### config.mk
export PLATFORM = ihp-sg13g2
export DESIGN_NAME = shift_merge_pipe_24
export DESIGN_NICKNAME = d
export VERILOG_FILES = /design/src/rtl/shift_merge_pipe_24.sv
export SDC_FILE = /design/constraint.sdc
export NUM_CORES = 1
export LEC_CHECK = 0
export ABC_AREA = 0
export BUFFER_PORTS_ARGS = -buffer_cell sg13g2_buf_2
export CORE_AREA = 18 18 246 249
export DETAILED_ROUTE_END_ITERATION = 10
export DIE_AREA = 0 0 264 267
export PLACE_DENSITY = 0.69
export SYNTH_ARGS = -nofsm -noshare
export SYNTH_HDL_FRONTEND = slang
export SYNTH_SLANG_ARGS = --single-unit
### constraint.sdc
create_clock -name clk -period 2.4 [get_ports clk]
set_clock_uncertainty 0.05 [all_clocks]
set_input_delay 0.48 -clock clk [delete_from_list [all_inputs] [get_ports clk]]
set_output_delay 0.48 -clock clk [all_outputs]
set_load 0.03 [all_outputs]
### src/rtl/shift_merge_pipe_24.sv
// Two-stage shift/mask/merge execute unit (EXTR, DEP, DSR) for the 24-bit datapath.
// S1 registers operands and derives mask bounds; S2 shifts, masks, merges behind valid/ready.
module shift_merge_pipe_24 (
  input  logic        clk,
  input  logic        rst,
  input  logic        in_valid,
  output logic        in_ready,
  input  logic [1:0]  op,
  input  logic        sgn,
  input  logic        zro,
  input  logic [4:0]  pos,
  input  logic [4:0]  len,
  input  logic [4:0]  sa,
  input  logic [23:0] a,
  input  logic [23:0] b,
  input  logic        flush,
  output logic        out_valid,
  input  logic        out_ready,
  output logic [23:0] r,
  output logic        err
);

  localparam logic [1:0] OpExtr = 2'b00;
  localparam logic [1:0] OpDep  = 2'b01;
  localparam logic [1:0] OpDsr  = 2'b10;

  logic        s1_valid_q, s2_valid_q;
  logic [1:0]  s1_op_q;
  logic        s1_sgn_q, s1_zro_q, s1_err_q;
  logic [23:0] s1_a_q, s1_b_q;
  logic [4:0]  s1_lft_q, s1_rht_q, s1_sh_q;
  logic [23:0] r_q, r_d;
  logic        err_q, err_d;

  logic        adv2, accept;
  logic [5:0]  lft_s;
  logic        s1_err_d;
  logic [4:0]  s1_sh_d;

  assign adv2      = s1_valid_q & (~s2_valid_q | out_ready);
  assign in_ready  = (~s1_valid_q | adv2) & ~flush;
  assign accept    = in_valid & in_ready;
  assign out_valid = s2_valid_q;
  assign r         = r_q;
  assign err       = err_q;

  // 6-bit signed left bound: bit 5 set means the field runs off the MSB end.
  assign lft_s = {1'b0, pos} - {1'b0, len} + 6'd1;

  always_comb begin
    s1_err_d = 1'b1;
    s1_sh_d  = 5'd23 - pos;
    case (op)
      OpExtr, OpDep: s1_err_d = (len == 5'd0) | (len > 5'd24) | (pos > 5'd23) | lft_s[5];
      OpDsr: begin
        s1_err_d = (sa > 5'd23);
        s1_sh_d  = sa;
      end
      default: s1_err_d = 1'b1;
    endcase
  end

  // Stage 2 datapath
  logic [4:0]  width_m1;
  logic [23:0] low_mask, dep_mask, ext_f, base;
  logic        ext_top;

  always_comb begin
    width_m1 = s1_rht_q - s1_lft_q;
    low_mask = 24'hFFFFFF >> (5'd23 - width_m1);
    dep_mask = low_mask << s1_sh_q;
    ext_f    = (s1_b_q >> s1_sh_q) & low_mask;
    ext_top  = |(ext_f & (low_mask ^ (low_mask >> 1)));
    base     = s1_zro_q ? 24'h0 : s1_a_q;
    r_d      = 24'h0;
    err_d    = s1_err_q;
    if (!s1_err_q) begin
      case (s1_op_q)
        OpExtr:  r_d = (s1_sgn_q && ext_top) ? (ext_f | ~low_mask) : ext_f;
        OpDep:   r_d = (base & ~dep_mask) | ((s1_b_q << s1_sh_q) & dep_mask);
        OpDsr:   r_d = 24'({s1_a_q, s1_b_q} >> s1_sh_q);
        default: r_d = 24'h0;
      endcase
    end
  end

  always_ff @(posedge clk) begin
    if (rst || flush) begin
      s1_valid_q <= 1'b0;
    end else if (accept) begin
      s1_valid_q <= 1'b1;
    end else if (adv2) begin
      s1_valid_q <= 1'b0;
    end
  end

  always_ff @(posedge clk) begin
    if (accept) begin
      s1_op_q  <= op;
      s1_sgn_q <= sgn;
      s1_zro_q <= zro;
      s1_a_q   <= a;
      s1_b_q   <= b;
      s1_lft_q <= lft_s[4:0];
      s1_rht_q <= pos;
      s1_sh_q  <= s1_sh_d;
      s1_err_q <= s1_err_d;
    end
  end

  // r/err only load on advance, so they hold while the consumer stalls.
  always_ff @(posedge clk) begin
    if (rst) begin
      s2_valid_q <= 1'b0;
      r_q        <= 24'h0;
      err_q      <= 1'b0;
    end else if (flush) begin
      s2_valid_q <= 1'b0;
    end else if (adv2) begin
      s2_valid_q <= 1'b1;
      r_q        <= r_d;
      err_q      <= err_d;
    end else if (s2_valid_q && out_ready) begin
      s2_valid_q <= 1'b0;
    end
  end

endmodule

==> Word-level counts from Yosys, hierarchy flattened <==
Index checks and enable logic that the tools add are counted.
{ "word_totals": {"memories": 0, "latchBits": 0, "mem_bits_ro": 0, "register_bits": 95, "mem_bits_rw": 0, "elab_cells": 72, "input_bits": 72, "out_inout_bits": 27} }
{ "op_classes": {"n_lt_le_gt_ge": 3, "multipliers": 0, "bitwise_logic": 20, "n_addsub": 5, "shift": 5, "div": 0, "n_eq_ne": 4, "n_mux": 10, "n_reduce_logical": 12} }
{ "op_table": {"columns": ["operator", "count"], "rows": [
  ["bitwise AND 24 bit", 4],
  ["2-to-1 mux 24 bit", 3],
  ["case mux 24 bit (3 select lines)", 1],
  ["NOT 24 bit", 2],
  ["bitwise OR 24 bit", 2],
  ["<< shifter 24 x 5 -> 24 bit", 2],
  [">> shifter 48 x 5 -> 24 bit", 1],
  ["OR reduction 24 bit", 1],
  [">> shifter 24 x 5 -> 24 bit", 1],
  [">> shifter 24 x 5 -> 24 bit, first input constant", 1],
  ["bitwise XOR 24 x 23 -> 24 bit", 1],
  ["greater-than comparator 5 bit, second input constant", 3],
  ["subtractor 5 bit, first input constant", 2],
  ["adder 6 x 1 -> 6 bit, second input constant", 1],
  ["subtractor 5 x 5 -> 6 bit", 1],
  ["logical NOT 5 bit", 1],
  ["2-to-1 mux 5 bit", 1],
  ["bitwise OR 1 bit", 5],
  ["subtractor 5 bit", 1],
  ["equality test 2 x 1 -> 1 bit, second input constant", 2],
  ["equality test 2 bit, second input constant", 2],
  ["logical NOT 2 bit", 2],
  ["2-to-1 mux 1 bit", 4],
  ["nonzero test 2 bit", 2],
  ["7 further kinds", 13]
]} }

==> Depth between registers and ports, before layout <==
Gate-level depths: netlist (run 1).
{ "depth": {"word_depth": 10, "mapped_depth": 18, "depth_no_buf": 10} }

==> Least setup slack after synthesis (run 1) <==
Ideal clock, no wire load.
{ "synth_timing": {"path_type": "flip-flop to flip-flop", "from": "register s1_lft_q[1]", "to": "register r_q[23] (netlist: r[23])", "setup_time_ns": 0.122, "path_buffers": 7, "setup_slack_ns": 0.210, "required_time_ns": 2.228, "stages_incl_launch_ff": 18, "period_less_slack_ns": 2.190, "arrival_ns": 2.018, "cell_sequence": "dfrbpq_1 buf_16 nand2b_2 buf_8 a221oi_1 buf_4 buf_8 nor2_2 a221oi_1 nor4_2 a221oi_1 and4_1 buf_8 nand4_1 buf_4 buf_16 a221oi_1 o21ai_1"} }
{ "synth_between": {"elab_chain_cells": 10, "word_cells_on_any_way": 18, "classes_between": "add/sub (2); shift (2); mux (3); bitwise (9); reduce/logical (2)"} }
{ "synth_rtl": {"columns": ["element", "line_no", "rtl"], "rows": [
  ["start: declaration", "31", "logic [4:0] s1_lft_q, s1_rht_q, s1_sh_q;"],
  ["start signal: assignment", "104", "s1_lft_q <= lft_s[4:0];"],
  ["subtractor 5 bit (*)", "69", "width_m1 = s1_rht_q - s1_lft_q;"],
  ["subtractor 5 bit (*)", "70", "low_mask = 24'hFFFFFF >> (5'd23 - width_m1);"],
  [">> shifter 24 x 5 -> 24 bit (*)", "70", null],
  ["branches (longest 5 deep; another with << shifter 24 x 5 -> 24 bit)", null, null],
  ["case mux 24 bit (3 select lines) (*)", "78", "case (s1_op_q)"],
  ["2-to-1 mux 24 bit (*)", "77", "if (!s1_err_q) begin"],
  ["end signal: assignment", "121", "r_q <= r_d;"],
  ["end: declaration", "32", "logic [23:0] r_q, r_d;"]
]} }
Mark *: on every way between the ends.
A chain may end at the register's enable or synchronous reset.

==> Worst setup path after layout (run 1) <==
{ "layout_timing": {"from": "register s1_rht_q[3]", "to": "register r_q[15] (netlist: r[15])"} }
{ "layout_between": {"elab_chain_cells": 10, "word_cells_on_any_way": 18, "classes_between": "add/sub (2); shift (2); mux (3); bitwise (9); reduce/logical (2)"} }
{ "layout_rtl": {"columns": ["element", "line_no", "rtl"], "rows": [
  ["start: declaration", "31", null],
  ["start signal: assignment", "105", "s1_rht_q <= pos;"],
  ["subtractor 5 bit (*)", "69", null],
  ["subtractor 5 bit (*)", "70", null],
  [">> shifter 24 x 5 -> 24 bit (*)", "70", null],
  ["branches (longest 5 deep; another with << shifter 24 x 5 -> 24 bit)", null, null],
  ["case mux 24 bit (3 select lines) (*)", "78", null],
  ["2-to-1 mux 24 bit (*)", "77", null]
]} }
Marks and branches as above.

==> impl_summary.log, run 1 <==
[metrics] outcome: finished, violations left
[metrics] violated checks: fanout limit, setup timing
[metrics] violation count after the first detailed-routing iteration: ~1900
[metrics] global-route wire length before repair: slightly above 100000 um
[metrics] cell type with the largest total area after synthesis: sg13g2_dfrbpq_1
[metrics] clock sink total: 95
[metrics] DR vias: roughly 15000
[metrics] Metal3 Routed Length: between 30000 and 40000 um
[metrics] clock slew at reported path FFs: roughly 30 ps
[metrics] FP Rows: 60
[metrics] clock network fraction of design power: between 10% and 20%
[metrics] Antenna Nets Post-Route: 0
[metrics] pins over their fanout limit: 1
[metrics] number of ports placed on the die boundary: 99
[metrics] horizontal extent of the die: 264 um
[metrics] post-route fraction of the period consumed by the critical path: 102%
[metrics] setup slack after placement: -75.2 ps
[metrics] Setup Crit Path Kind: register to register
[metrics] Setup Viol. Count Final: 2
[metrics] startpoint of the worst hold path: s1_lft_q[4]$_DFFE_PP_
[metrics] post-layout power: between 10 and 15 mW
[metrics] library cell contributing the largest single delay on the critical path: sg13g2_a221oi_1
[metrics] initial antenna violation count: 0
[metrics] worst min-delay path class: register to register
[metrics] core outline area: 51600 um^2
[metrics] vertical extent of the die: about 270 um
[metrics] post-synthesis cell area: 23100 um^2
[metrics] pin count of the biggest net entering global routing: 17
[metrics] CTS tree: built
[metrics] Net Sw Power: around 4.4 mW
[metrics] static leakage: 1710 nW
[metrics] library cell with the highest instance count after synthesis: sg13g2_mux2_1
[metrics] Max-cap violations: 0
[metrics] via count of the first global-routing pass: ~14000
[metrics] Reg2Reg Launch Point: s1_rht_q[3]$_DFFE_PP_
[metrics] Crit path depth: 13
[metrics] setup total negative slack: -57.6 ps
[metrics] cell-by-cell trace of the critical path: xor2_1, buf_2, nand2_2, o21ai_1, buf_2, buf_2, o21ai_1, a221oi_1, buf_4, a21o_1, o21ai_1, a221oi_1, a221oi_1
[metrics] Synth Warn #: 1
[metrics] Die Area: 70500 um^2
[metrics] start point of the critical path: s1_rht_q[3]$_DFFE_PP_
[metrics] Buf/Inv on CP: 4
[metrics] tightest hold margin: 259 ps
[metrics] shortest clock period the worst path allows after layout: approximately 2500 ps
[metrics] count of port buffers added during placement: 98
[metrics] Slew Viols, Final: 0
[metrics] diodes inserted: 0
[metrics] proportion of synthesized chip area in sequential cells: between 20 and 25%
[metrics] number of buffers added by the clock tree synthesis step: 17
[metrics] Fmax: 0.408 GHz
[metrics] number of unique standard cell types used by synthesis: 40
[metrics] depth of the worst register-to-register path: 13
[metrics] transition at the pin with the smallest max-transition slack: approximately 420 ps
[metrics] final weighted congestion in routability-driven placement: around 0.7
[metrics] Metal4 Wirelength: approximately 10000 um
[metrics] post-layout worst setup margin: -50.0 ps
[metrics] well tap count: 0
[metrics] Worst-Skew Late Latency: between 300 and 400 ps
[metrics] mean number of vias per cell: 7.35
[metrics] wl on Metal2: 29200 um
[metrics] Critical Path Max Stage Delay: roughly 300 ps
[metrics] Flop pwr share: 24.3%
[metrics] worst vdd rail ir drop: ~0.0063 V
[metrics] area growth from synthesis to final layout: 14.9%
[metrics] data arrival at the endpoint of the critical path: roughly 2600 ps
[metrics] dominant delay contributor by cell family on the critical path: compound AO/OA/AOI/OAI gates
[metrics] RSZ-0062 raised after global routing: yes
[metrics] Initial Util: 44.7%
[metrics] gate count after technology mapping: 1656
[metrics] HPWL after detailed placement: around 60000 um
[metrics] average instance area after synthesis: ~14 um^2
[metrics] main area contributors after synthesis: sg13g2_dfrbpq_1 (20%), sg13g2_mux2_1 (16%), sg13g2_mux4_1 (9.4%), sg13g2_nand2_1 (5.2%), sg13g2_buf_1 (5.2%)
[metrics] crit path max fanout: 5
[metrics] most instantiated flip-flop cell in the synthesis netlist: sg13g2_dfrbpq_1
[metrics] required time worst endpoint: 2520 ps
[metrics] Setup crit start kind: register
[metrics] Pre-antenna DRT Iters: 6
[metrics] post-layout net count: 2101
[metrics] number of hold buffers added after CTS: 0
[metrics] share of total power in combinational logic: between 60% and 70%
[metrics] placed insts: around 1900
[metrics] Worst setup EP type: register
[metrics] overall overflow remaining after global route: 0
[metrics] post-detailed-route DRC marker count: 0
[metrics] fraction of layout instances using a drive strength above 1: 14.5%
[metrics] Clock H-tree levels: 4
[metrics] total track usage: around 13%
[metrics] final wirelength: 71800 um
[metrics] flip-flop and latch count after synthesis: 95
[metrics] post-route insts no fill: a little over 2000
[metrics] Power Internal: approximately 6.0 mW
[metrics] number of hold violations in the final report: 0
[metrics] share of total power consumed by net switching: 42.2%
[metrics] most used standard cells in the synthesized netlist: sg13g2_mux2_1 (199), sg13g2_nand2_1 (166), sg13g2_buf_1 (164)
[metrics] Yosys top cell area share: about a fifth
[metrics] Worst Hold Path Cells: 2
[metrics] Routed WL per cell: between 30 and 40 um
[metrics] worst relative slew slack: a little over four fifths
[metrics] clk buf depth: 2
[metrics] PD cells: 392 nW/um^2
[metrics] CTS root buffer: sg13g2_buf_8
## sequential cells by signal (all words and copies together), names as in the netlist, 2 cells and up
| signal | flops |
|---|---|
| r | 24 |
| s1_a_q | 24 |
| s1_b_q | 24 |
| s1_lft_q | 5 |
| s1_rht_q | 5 |
| s1_sh_q | 5 |
| s1_op_q | 2 |
## routing by layer
metal   vias up  GRT usage (%)  part of all wire, %
Metal1     6743              -                    -
Metal2     6692           28.9                   41
Metal3     1313           20.7                   43
Metal4      153           2.16                   14
Metal5        -          0.324                  2.1
## per-stage QoR
stage | util [%] | instance area (um^2)
2_1_floorplan | - | 23800
3_3_place_gp | 48.1 | 24800
3_5_place_dp | 48.1 | 24800
4_1_cts | 49.7 | 25700
5_1_grt | 51.4 | 26500
6_report | 51.4 | 26500
## tightest hold or removal path, stage by stage (launching register included)
cell and delay (ps):
sg13g2_dfrbpq_1 190, sg13g2_nand2_1 40, sg13g2_o21ai_1 40
## cell type report
class	instances	area, um^2
Clock buffer	17	749
Clock inverter	1	5.44
Fill cell	3048	25100
Inverter	19	105
Multi-Input combinational cell	1279	15800
Sequential cell	95	4670
Tie cell	95	689
Timing Repair Buffer	522	4470
## cell usage in the layout (no fill, tap or decap), types with 22 or more instances in the layout
cell / Yosys / final
sg13g2_buf_1: 164 / 301
sg13g2_mux2_1: 199 / 196
sg13g2_buf_2: 50 / 189
sg13g2_nand2_1: 166 / 165
sg13g2_o21ai_1: 118 / 118
sg13g2_nor2_1: 118 / 115
sg13g2_a21oi_1: 104 / 97
sg13g2_tiehi: 1 / 95
sg13g2_dfrbpq_1: 95 / 86
sg13g2_a221oi_1: 78 / 78
sg13g2_nand3_1: 66 / 66
sg13g2_mux4_1: 57 / 57
sg13g2_a22oi_1: 44 / 44
sg13g2_nor3_1: 45 / 43
sg13g2_and2_1: 41 / 41
sg13g2_a21o_1: 33 / 32
sg13g2_nor2b_1: 30 / 26
sg13g2_nand4_1: 26 / 26
sg13g2_nand2b_1: 26 / 22
sg13g2_or2_1: 23 / 22
## logic make-up (layout without fill, tap and decap cells)
| group | after synthesis | in the layout | synth area share [%] |
|---|---|---|---|
| and+or+nand+nor | 621 | 621 | 23.8 |
| xor gates and xnor gates | 24 | 24 | 1.51 |
| buffers and inverters | 281 | 559 | 11.8 |
| other | 1 | 95 | 0.0315 |
| DFF | 95 | 95 | 20.2 |
| muxes | 256 | 256 | 25.1 |
| AOI/OAI and AO/OA | 378 | 378 | 17.6 |
## repair_timing
item,CTS,global route
endpoints found under the setup margin,13,23
pin swaps,5,54
setup buffers,7,71
gates resized for setup,2,84
## power by group through the flow
| stage | Clock, mW | Combinational, mW | Sequential (mW) |
|---|---|---|---|
| final | 1.54 | 6.32 | 2.53 |
| after global routing | 1.63 | 6.60 | 2.55 |
| after CTS | 1.57 | 5.64 | 2.52 |
| after detailed placement | 0 | 5.57 | 2.54 |
| after global placement | 0 | 5.52 | 2.53 |
| after floorplan | 0 | 4.21 | 2.39 |
## worst paths after layout
kind | slack, ps | to
hold reg to reg | 260 | s1_lft_q[4]$_DFFE_PP_
setup reg to reg | -50 | r[15]$_SDFFE_PP0P_
setup / recovery | -50 | r[15]$_SDFFE_PP0P_
hold / removal | 260 | s1_lft_q[4]$_DFFE_PP_
Power figures use the tool's default switching activity.
==> run 2, diff against run 1 <==
--- a/config.mk
+++ b/config.mk
@@ -11,6 +11,7 @@
 export DETAILED_ROUTE_END_ITERATION = 10
 export DIE_AREA = 0 0 264 267
 export PLACE_DENSITY = 0.69
+export REMOVE_ABC_BUFFERS = 1
 export SYNTH_ARGS = -nofsm -noshare
 export SYNTH_HDL_FRONTEND = slang
 export SYNTH_SLANG_ARGS = --single-unit
==> run 2 against run 1 <==
Compared with the run above:
- the flow still finishes with violations (fanout limit, setup timing)
- cell area is 0.10% lower
- non-clock buffer count down 6
- sequential power about the same
- clock-buffer cell count is the same
- fmax grew 1.5%
- register-to-register slack better by 40 ps
- clock power hardly changed
- sequential share of layout area about the same
==> impl_summary.log, run 2 (synthesis gave the netlist of run 1 again) <==
[metrics] Post-Layout Inst Area: approximately 26000 um^2
[metrics] Metal3 Routed Length: between 30000 and 40000 um
[metrics] wl on Metal2: around 29000 um
[metrics] crit path max fanout: 8
[metrics] post-layout worst setup margin: -14.9 ps
[metrics] area growth from synthesis to final layout: 14.8%
[metrics] number of ports placed on the die boundary: a little under 100
[metrics] cell-by-cell trace of the critical path: xnor2_1, buf_4, nor3_1, or4_1, a21o_2, and4_1, a221oi_1, and4_1, nand4_1, buf_4, buf_1, a221oi_1, a221oi_1
[metrics] mean number of vias per cell: 7.36
[metrics] shortest clock period the worst path allows after layout: between 2000 and 2500 ps
[metrics] most numerous cell on the critical path: sg13g2_a221oi_1
[metrics] via count of the first global-routing pass: about 14000
[metrics] outcome: finished, violations left
[metrics] horizontal extent of the die: between 200 and 300 um
[metrics] pins over their fanout limit: 1
[metrics] library cell contributing the largest single delay on the critical path: sg13g2_or4_1
[metrics] Fmax: between 0.4 and 0.5 GHz
[metrics] Routed WL per cell: approximately 35 um
[metrics] post-layout power: roughly 10 mW
[metrics] RSZ-0062 raised after global routing: yes
[metrics] overall overflow remaining after global route: 0
[metrics] well tap count: 0
[metrics] Pre-antenna DRT Iters: 5
[metrics] tightest hold margin: 253 ps
[metrics] count of port buffers added during placement: 98
[metrics] post-detailed-route DRC marker count: 0
[metrics] vertical extent of the die: between 200 and 300 um
[metrics] Max-cap violations: 0
[metrics] pin count of the biggest net entering global routing: 17
[metrics] most frequent cells in the layout: sg13g2_buf_1 (306), sg13g2_mux2_1 (196), sg13g2_buf_2 (177)
[metrics] setup total negative slack: -14.9 ps
[metrics] worst vdd rail ir drop: a little over 0.01 V
[metrics] post-layout net count: between 2000 and 2500
[metrics] DR vias: ~15000
[metrics] global-route wire length before repair: 104000 um
[metrics] initial antenna violation count: 0
[metrics] core outline area: slightly above 50000 um^2
[metrics] violation count after the first detailed-routing iteration: 1622
[metrics] data arrival at the endpoint of the critical path: between 2000 and 3000 ps
[metrics] diodes inserted: 0
[metrics] clk buf depth: 2
[metrics] final weighted congestion in routability-driven placement: just under 0.7
[metrics] FP Rows: 60
[metrics] post-route fraction of the period consumed by the critical path: 101%
[metrics] Slew Viols, Final: 0
[metrics] HPWL after detailed placement: ~59000 um
[metrics] Setup crit start kind: register
[metrics] static leakage: 1710 nW
[metrics] Clock H-tree levels: 4
[metrics] number of buffers added by the clock tree synthesis step: 17
[metrics] worst relative slew slack: between 80% and 90%
[metrics] Initial Util: 44.7%
[metrics] number of hold violations in the final report: 0
[metrics] Reg2Reg Launch Point: s1_rht_q[2]$_DFFE_PP_
[metrics] CTS tree: built
[metrics] start point of the critical path: s1_rht_q[2]$_DFFE_PP_
[metrics] commonest non-fill, non-tap cell in the layout: sg13g2_buf_1
[metrics] worst min-delay path class: register to register
[metrics] PD cells: 395 nW/um^2
[metrics] transition at the pin with the smallest max-transition slack: 464 ps
[metrics] Die Area: about 70000 um^2
[metrics] startpoint of the worst hold path: r[2]$_SDFFE_PP0P_
[metrics] final wirelength: roughly 70000 um
[metrics] clock sink total: between 90 and 100
[metrics] total track usage: 12.8%
[metrics] Setup Crit Path Kind: register to register
[metrics] clock slew at reported path FFs: 30 ps
[metrics] Worst-Skew Late Latency: approximately 310 ps
[metrics] Worst setup EP type: register
[metrics] fraction of layout instances using a drive strength above 1: 13.9%
[metrics] Antenna Nets Post-Route: 0
[metrics] violated checks: fanout limit, setup timing
[metrics] setup slack after placement: -29.8 ps
[metrics] CTS root buffer: sg13g2_buf_8
[metrics] required time worst endpoint: about 2500 ps
[metrics] placed instance area: 24900 um^2
[metrics] Setup Viol. Count Final: 1
[metrics] Metal4 Wirelength: ~9600 um
[metrics] Critical Path Max Stage Delay: about 280 ps
==> run 2: cell count changes in the layout (fill, tap and decap cells not counted), sizes merged <==
cell	delta
buf	-6
==> run 2: report_power, final <==
group | total [mW] | internal, mW | switching [mW]
clock network | 1.55 | 1.00 | 0.547
registers | 2.53 | 2.34 | 0.189
logic | 6.37 | 2.73 | 3.64
==> run 2: metal layers <==
layer / global-route usage (%) / share of wire (%)
Metal2: 28.6 / 40
Metal3: 20.8 / 44
Metal4: 2.03 / 13
Metal5: 0.682 / 2.6
==> run 2: worst paths after layout <==
path                   endpoint  slack, ps  cells past startpoint
max reg2reg  r[11]$_SDFFE_PP0P_        -10                     13
min           r[2]$_SDFFE_PP0P_        250                      2
max          r[11]$_SDFFE_PP0P_        -10                     13
min reg2reg   r[2]$_SDFFE_PP0P_        250                      2
==> run 2: final cells by class <==
type                    count  area [um^2]
clock buffers              17          749
clock inverters             1         5.44
fillers                  3062        25100
inverters                  19          109
multi-input cells        1279        15800
flip-flops and latches     95         4670
tie cells                  95          689
repair buffers            516         4460
==> run 2: metrics by stage <==
step / util (%) / instances
after CTS: 49.8 / 1957
after floorplan: - / 1488
after global placement: 48.3 / 1939
final: 51.3 / 2022
after detailed placement: 48.3 / 1939
after global routing: 51.3 / 2022
==> run 2: timing repair <==
item / in CTS / in global routing
gates resized for setup: 1 / 75
endpoints found under the setup margin: 1 / 23
hold buffers: 0 / 0
setup buffers: 0 / 65
pin swaps: 0 / 49
==> run 2: worst max-delay path, delay by kind of cell (launching register included) <==
family	cells	cell delay, ps
xor+xnor	1	200
buf+inv	3	390
simple gates	5	820
compound gates	4	600
flops	1	230
==> run 3, diff against run 2 <==
--- a/config.mk
+++ b/config.mk
@@ -6,11 +6,12 @@
 export NUM_CORES = 1
 export LEC_CHECK = 0
 export ABC_AREA = 0
-export BUFFER_PORTS_ARGS = -buffer_cell sg13g2_buf_2
 export CORE_AREA = 18 18 246 249
 export DETAILED_ROUTE_END_ITERATION = 10
 export DIE_AREA = 0 0 264 267
-export PLACE_DENSITY = 0.69
+export DONT_BUFFER_PORTS = 1
+export HOLD_SLACK_MARGIN = 0.08
+export PLACE_DENSITY = 0.7
 export REMOVE_ABC_BUFFERS = 1
 export SYNTH_ARGS = -nofsm -noshare
 export SYNTH_HDL_FRONTEND = slang
==> run 3 against run 2 <==
Compared with the run above:
- sequential share of layout area grew 0.66 points
- the flow finishes with violations (fanout limit)
- combinational power shrank 3%
- largest power group unchanged
- sequential power is essentially flat
==> impl_summary.log, run 3 (synthesis gave the netlist of run 1 again) <==
[metrics] outcome: finished, violations left
[metrics] violated checks: fanout limit
[metrics] post-layout net count: approximately 2000
[metrics] HPWL after detailed placement: between 50000 and 60000 um
[metrics] number of ports placed on the die boundary: 99
[metrics] final weighted congestion in routability-driven placement: 0.698
[metrics] Post-Layout Inst Area: around 26000 um^2
[metrics] overall overflow remaining after global route: 0
[metrics] Setup Viol. Count Final: 0
[metrics] area growth from synthesis to final layout: 10.6%
[metrics] fraction of layout instances using a drive strength above 1: under 10%
[metrics] Net Sw Power: ~4.3 mW
[metrics] clock network fraction of design power: between 10% and 20%
[metrics] number of hold buffers added after CTS: 0
[metrics] diodes inserted: 0
[metrics] transition at the pin with the smallest max-transition slack: 500 ps
[metrics] worst min-delay path class: primary input to register
[metrics] total track usage: between 10% and 20%
[metrics] Slew Viols, Final: 0
[metrics] Routed WL per cell: between 30 and 40 um
[metrics] Max-cap violations: 0
[metrics] Antenna Nets Post-Route: 0
[metrics] worst relative slew slack: approximately four fifths
[metrics] post-route fraction of the period consumed by the critical path: about 100%
[metrics] crit path max fanout: 8
[metrics] most frequent cells in the layout: sg13g2_buf_1 (311), sg13g2_mux2_1 (197), sg13g2_nand2_1 (166)
[metrics] FP Rows: 60
[metrics] Die Area: approximately 70000 um^2
[metrics] Initial Util: 44.7%
[metrics] shortest clock period the worst path allows after layout: between 2000 and 2500 ps
[metrics] Power Internal: between 5 and 6 mW
[metrics] mean number of vias per cell: 7.60
[metrics] Pre-antenna DRT Iters: 5
[metrics] share of total power consumed by net switching: 41.8%
[metrics] RSZ-0062 raised after global routing: yes
[metrics] commonest non-fill, non-tap cell in the layout: sg13g2_buf_1
[metrics] count of port buffers added during placement: 0
[metrics] setup slack after placement: -67.8 ps
[metrics] PD cells: about 400 nW/um^2
[metrics] required time worst endpoint: around 2500 ps
[metrics] post-layout power: around 10 mW
[metrics] horizontal extent of the die: approximately 260 um
[metrics] final-layout fill cell count: 3037
[metrics] via count of the first global-routing pass: roughly 13000
[metrics] worst vdd rail ir drop: 0.00839 V
[metrics] pin count of the biggest net entering global routing: 28
[metrics] Fmax: around 0.42 GHz
[metrics] CTS root buffer: sg13g2_buf_8
[metrics] CTS tree: built
[metrics] Flop pwr share: around a quarter
[metrics] number of buffers added by the clock tree synthesis step: 17
[metrics] clk buf depth: 2
[metrics] final wirelength: ~70000 um
[metrics] core outline area: between 50000 and 60000 um^2
[metrics] post-detailed-route DRC marker count: 0
[metrics] clock sink total: 95
[metrics] initial antenna violation count: 0
[metrics] footprint of the multi-input gates: 15700 um^2
[metrics] share of total power in combinational logic: about three fifths
[metrics] Clock H-tree levels: 4
[metrics] data arrival at the endpoint of the critical path: between 2000 and 2500 ps
[metrics] DR vias: ~15000
[metrics] clock slew at reported path FFs: about 30 ps
[metrics] pins over their fanout limit: 1
[metrics] Storage cell area: between 4000 and 5000 um^2
[metrics] well tap count: 0
[metrics] Worst setup EP type: register
[metrics] post-layout worst setup margin: roughly 22 ps
[metrics] Worst-Skew Late Latency: between 300 and 400 ps
[metrics] number of hold violations in the final report: 0
[metrics] global-route wire length before repair: 99800 um
[metrics] violation count after the first detailed-routing iteration: 1604
[metrics] Setup crit start kind: register
[metrics] Setup Crit Path Kind: register to register
[metrics] vertical extent of the die: between 200 and 300 um
[metrics] placed instance area: 24100 um^2
[metrics] static leakage: roughly 1800 nW
run 3: cell count changes in the layout (fill, tap and decap cells not counted), moves of 3 or more:
cell and delta:
sg13g2_nor2b_1 +3, sg13g2_a21o_2 -3, sg13g2_buf_1 +5, sg13g2_buf_2 -106
sg13g2_nor2b_2 -3, sg13g2_a21o_1 +3
run 3: path summary, 6_finish.rpt:
path / start / endpoint / slack, ps / cells past startpoint
max: s1_rht_q[2]$_DFFE_PP_ / r[14]$_SDFFE_PP0P_ / 20 / 13
min: flush / s1_valid_q$_SDFFE_PP0P_ / 180 / 1
max reg2reg: s1_rht_q[2]$_DFFE_PP_ / r[14]$_SDFFE_PP0P_ / 20 / 13
min reg2reg: s1_lft_q[4]$_DFFE_PP_ / s1_lft_q[4]$_DFFE_PP_ / 270 / 2
run 3: cell type report:
| cell class | count | share of cell area (%) |
|---|---|---|
| multi-input cells | 1279 | 61.7 |
| flip-flops and latches | 95 | 18.3 |
| repair buffers | 416 | 14.0 |
| clock buffers | 17 | 2.93 |
| tie cells | 95 | 2.70 |
| inverters | 19 | 0.412 |
| clock inverters | 1 | 0.0213 |
run 3: worst max-delay path, cell delays in order (launching register included):
cell and delay [ps]:
sg13g2_dfrbpq_2 220, sg13g2_xor2_1 130, sg13g2_buf_8 110, sg13g2_buf_2 90
sg13g2_nor4_2 130, sg13g2_or4_1 180, sg13g2_a21o_1 170, sg13g2_a22oi_1 150
sg13g2_a221oi_1 190, sg13g2_and4_1 210, sg13g2_nand4_1 150, sg13g2_buf_2 120
sg13g2_a221oi_1 190, sg13g2_a221oi_1 130
run 3: timing repair:
| item | CTS | global route |
|---|---|---|
| pin swaps | 2 | 48 |
| setup buffers | 1 | 53 |
| gates resized for setup | 6 | 56 |
| endpoints found under the setup margin | 1 | 22 |
| cloned | 0 | 0 |
run 3: metal layers:
layer | global-route usage [%] | wire length [um] | part of all wire, % | vias up
Metal1 | - | - | - | 6533
Metal2 | 28.1 | 28200 | 41 | 6659
Metal3 | 20.2 | 30500 | 44 | 1255
Metal4 | 1.25 | 8630 | 12 | 156
Metal5 | 0.785 | 1970 | 2.8 | -
run 3: power by group through the flow:
stage / registers, mW / logic (mW) / clock network [mW]
final: 2.53 / 6.18 / 1.53
after global routing: 2.56 / 6.44 / 1.63
after CTS: 2.53 / 5.66 / 1.57
after detailed placement: 2.55 / 5.63 / 0
after global placement: 2.54 / 5.59 / 0
after floorplan: 2.63 / 3.44 / 0
run 3: through the flow:
| step | hold WS (ps) | std cells | util, % | setup TNS [ps] |
|---|---|---|---|---|
| global placement | 256 | 1850 | 46.8 | -33.5 |
| floorplan | 238 | 1488 | - | -81490 |
| CTS | 104 | 1869 | 48.3 | 0 |
| global route | 122 | 1922 | 49.5 | -247 |
| finish | 179 | 1922 | 49.5 | 0 |
| detailed placement | 261 | 1850 | 46.8 | -81.6 |
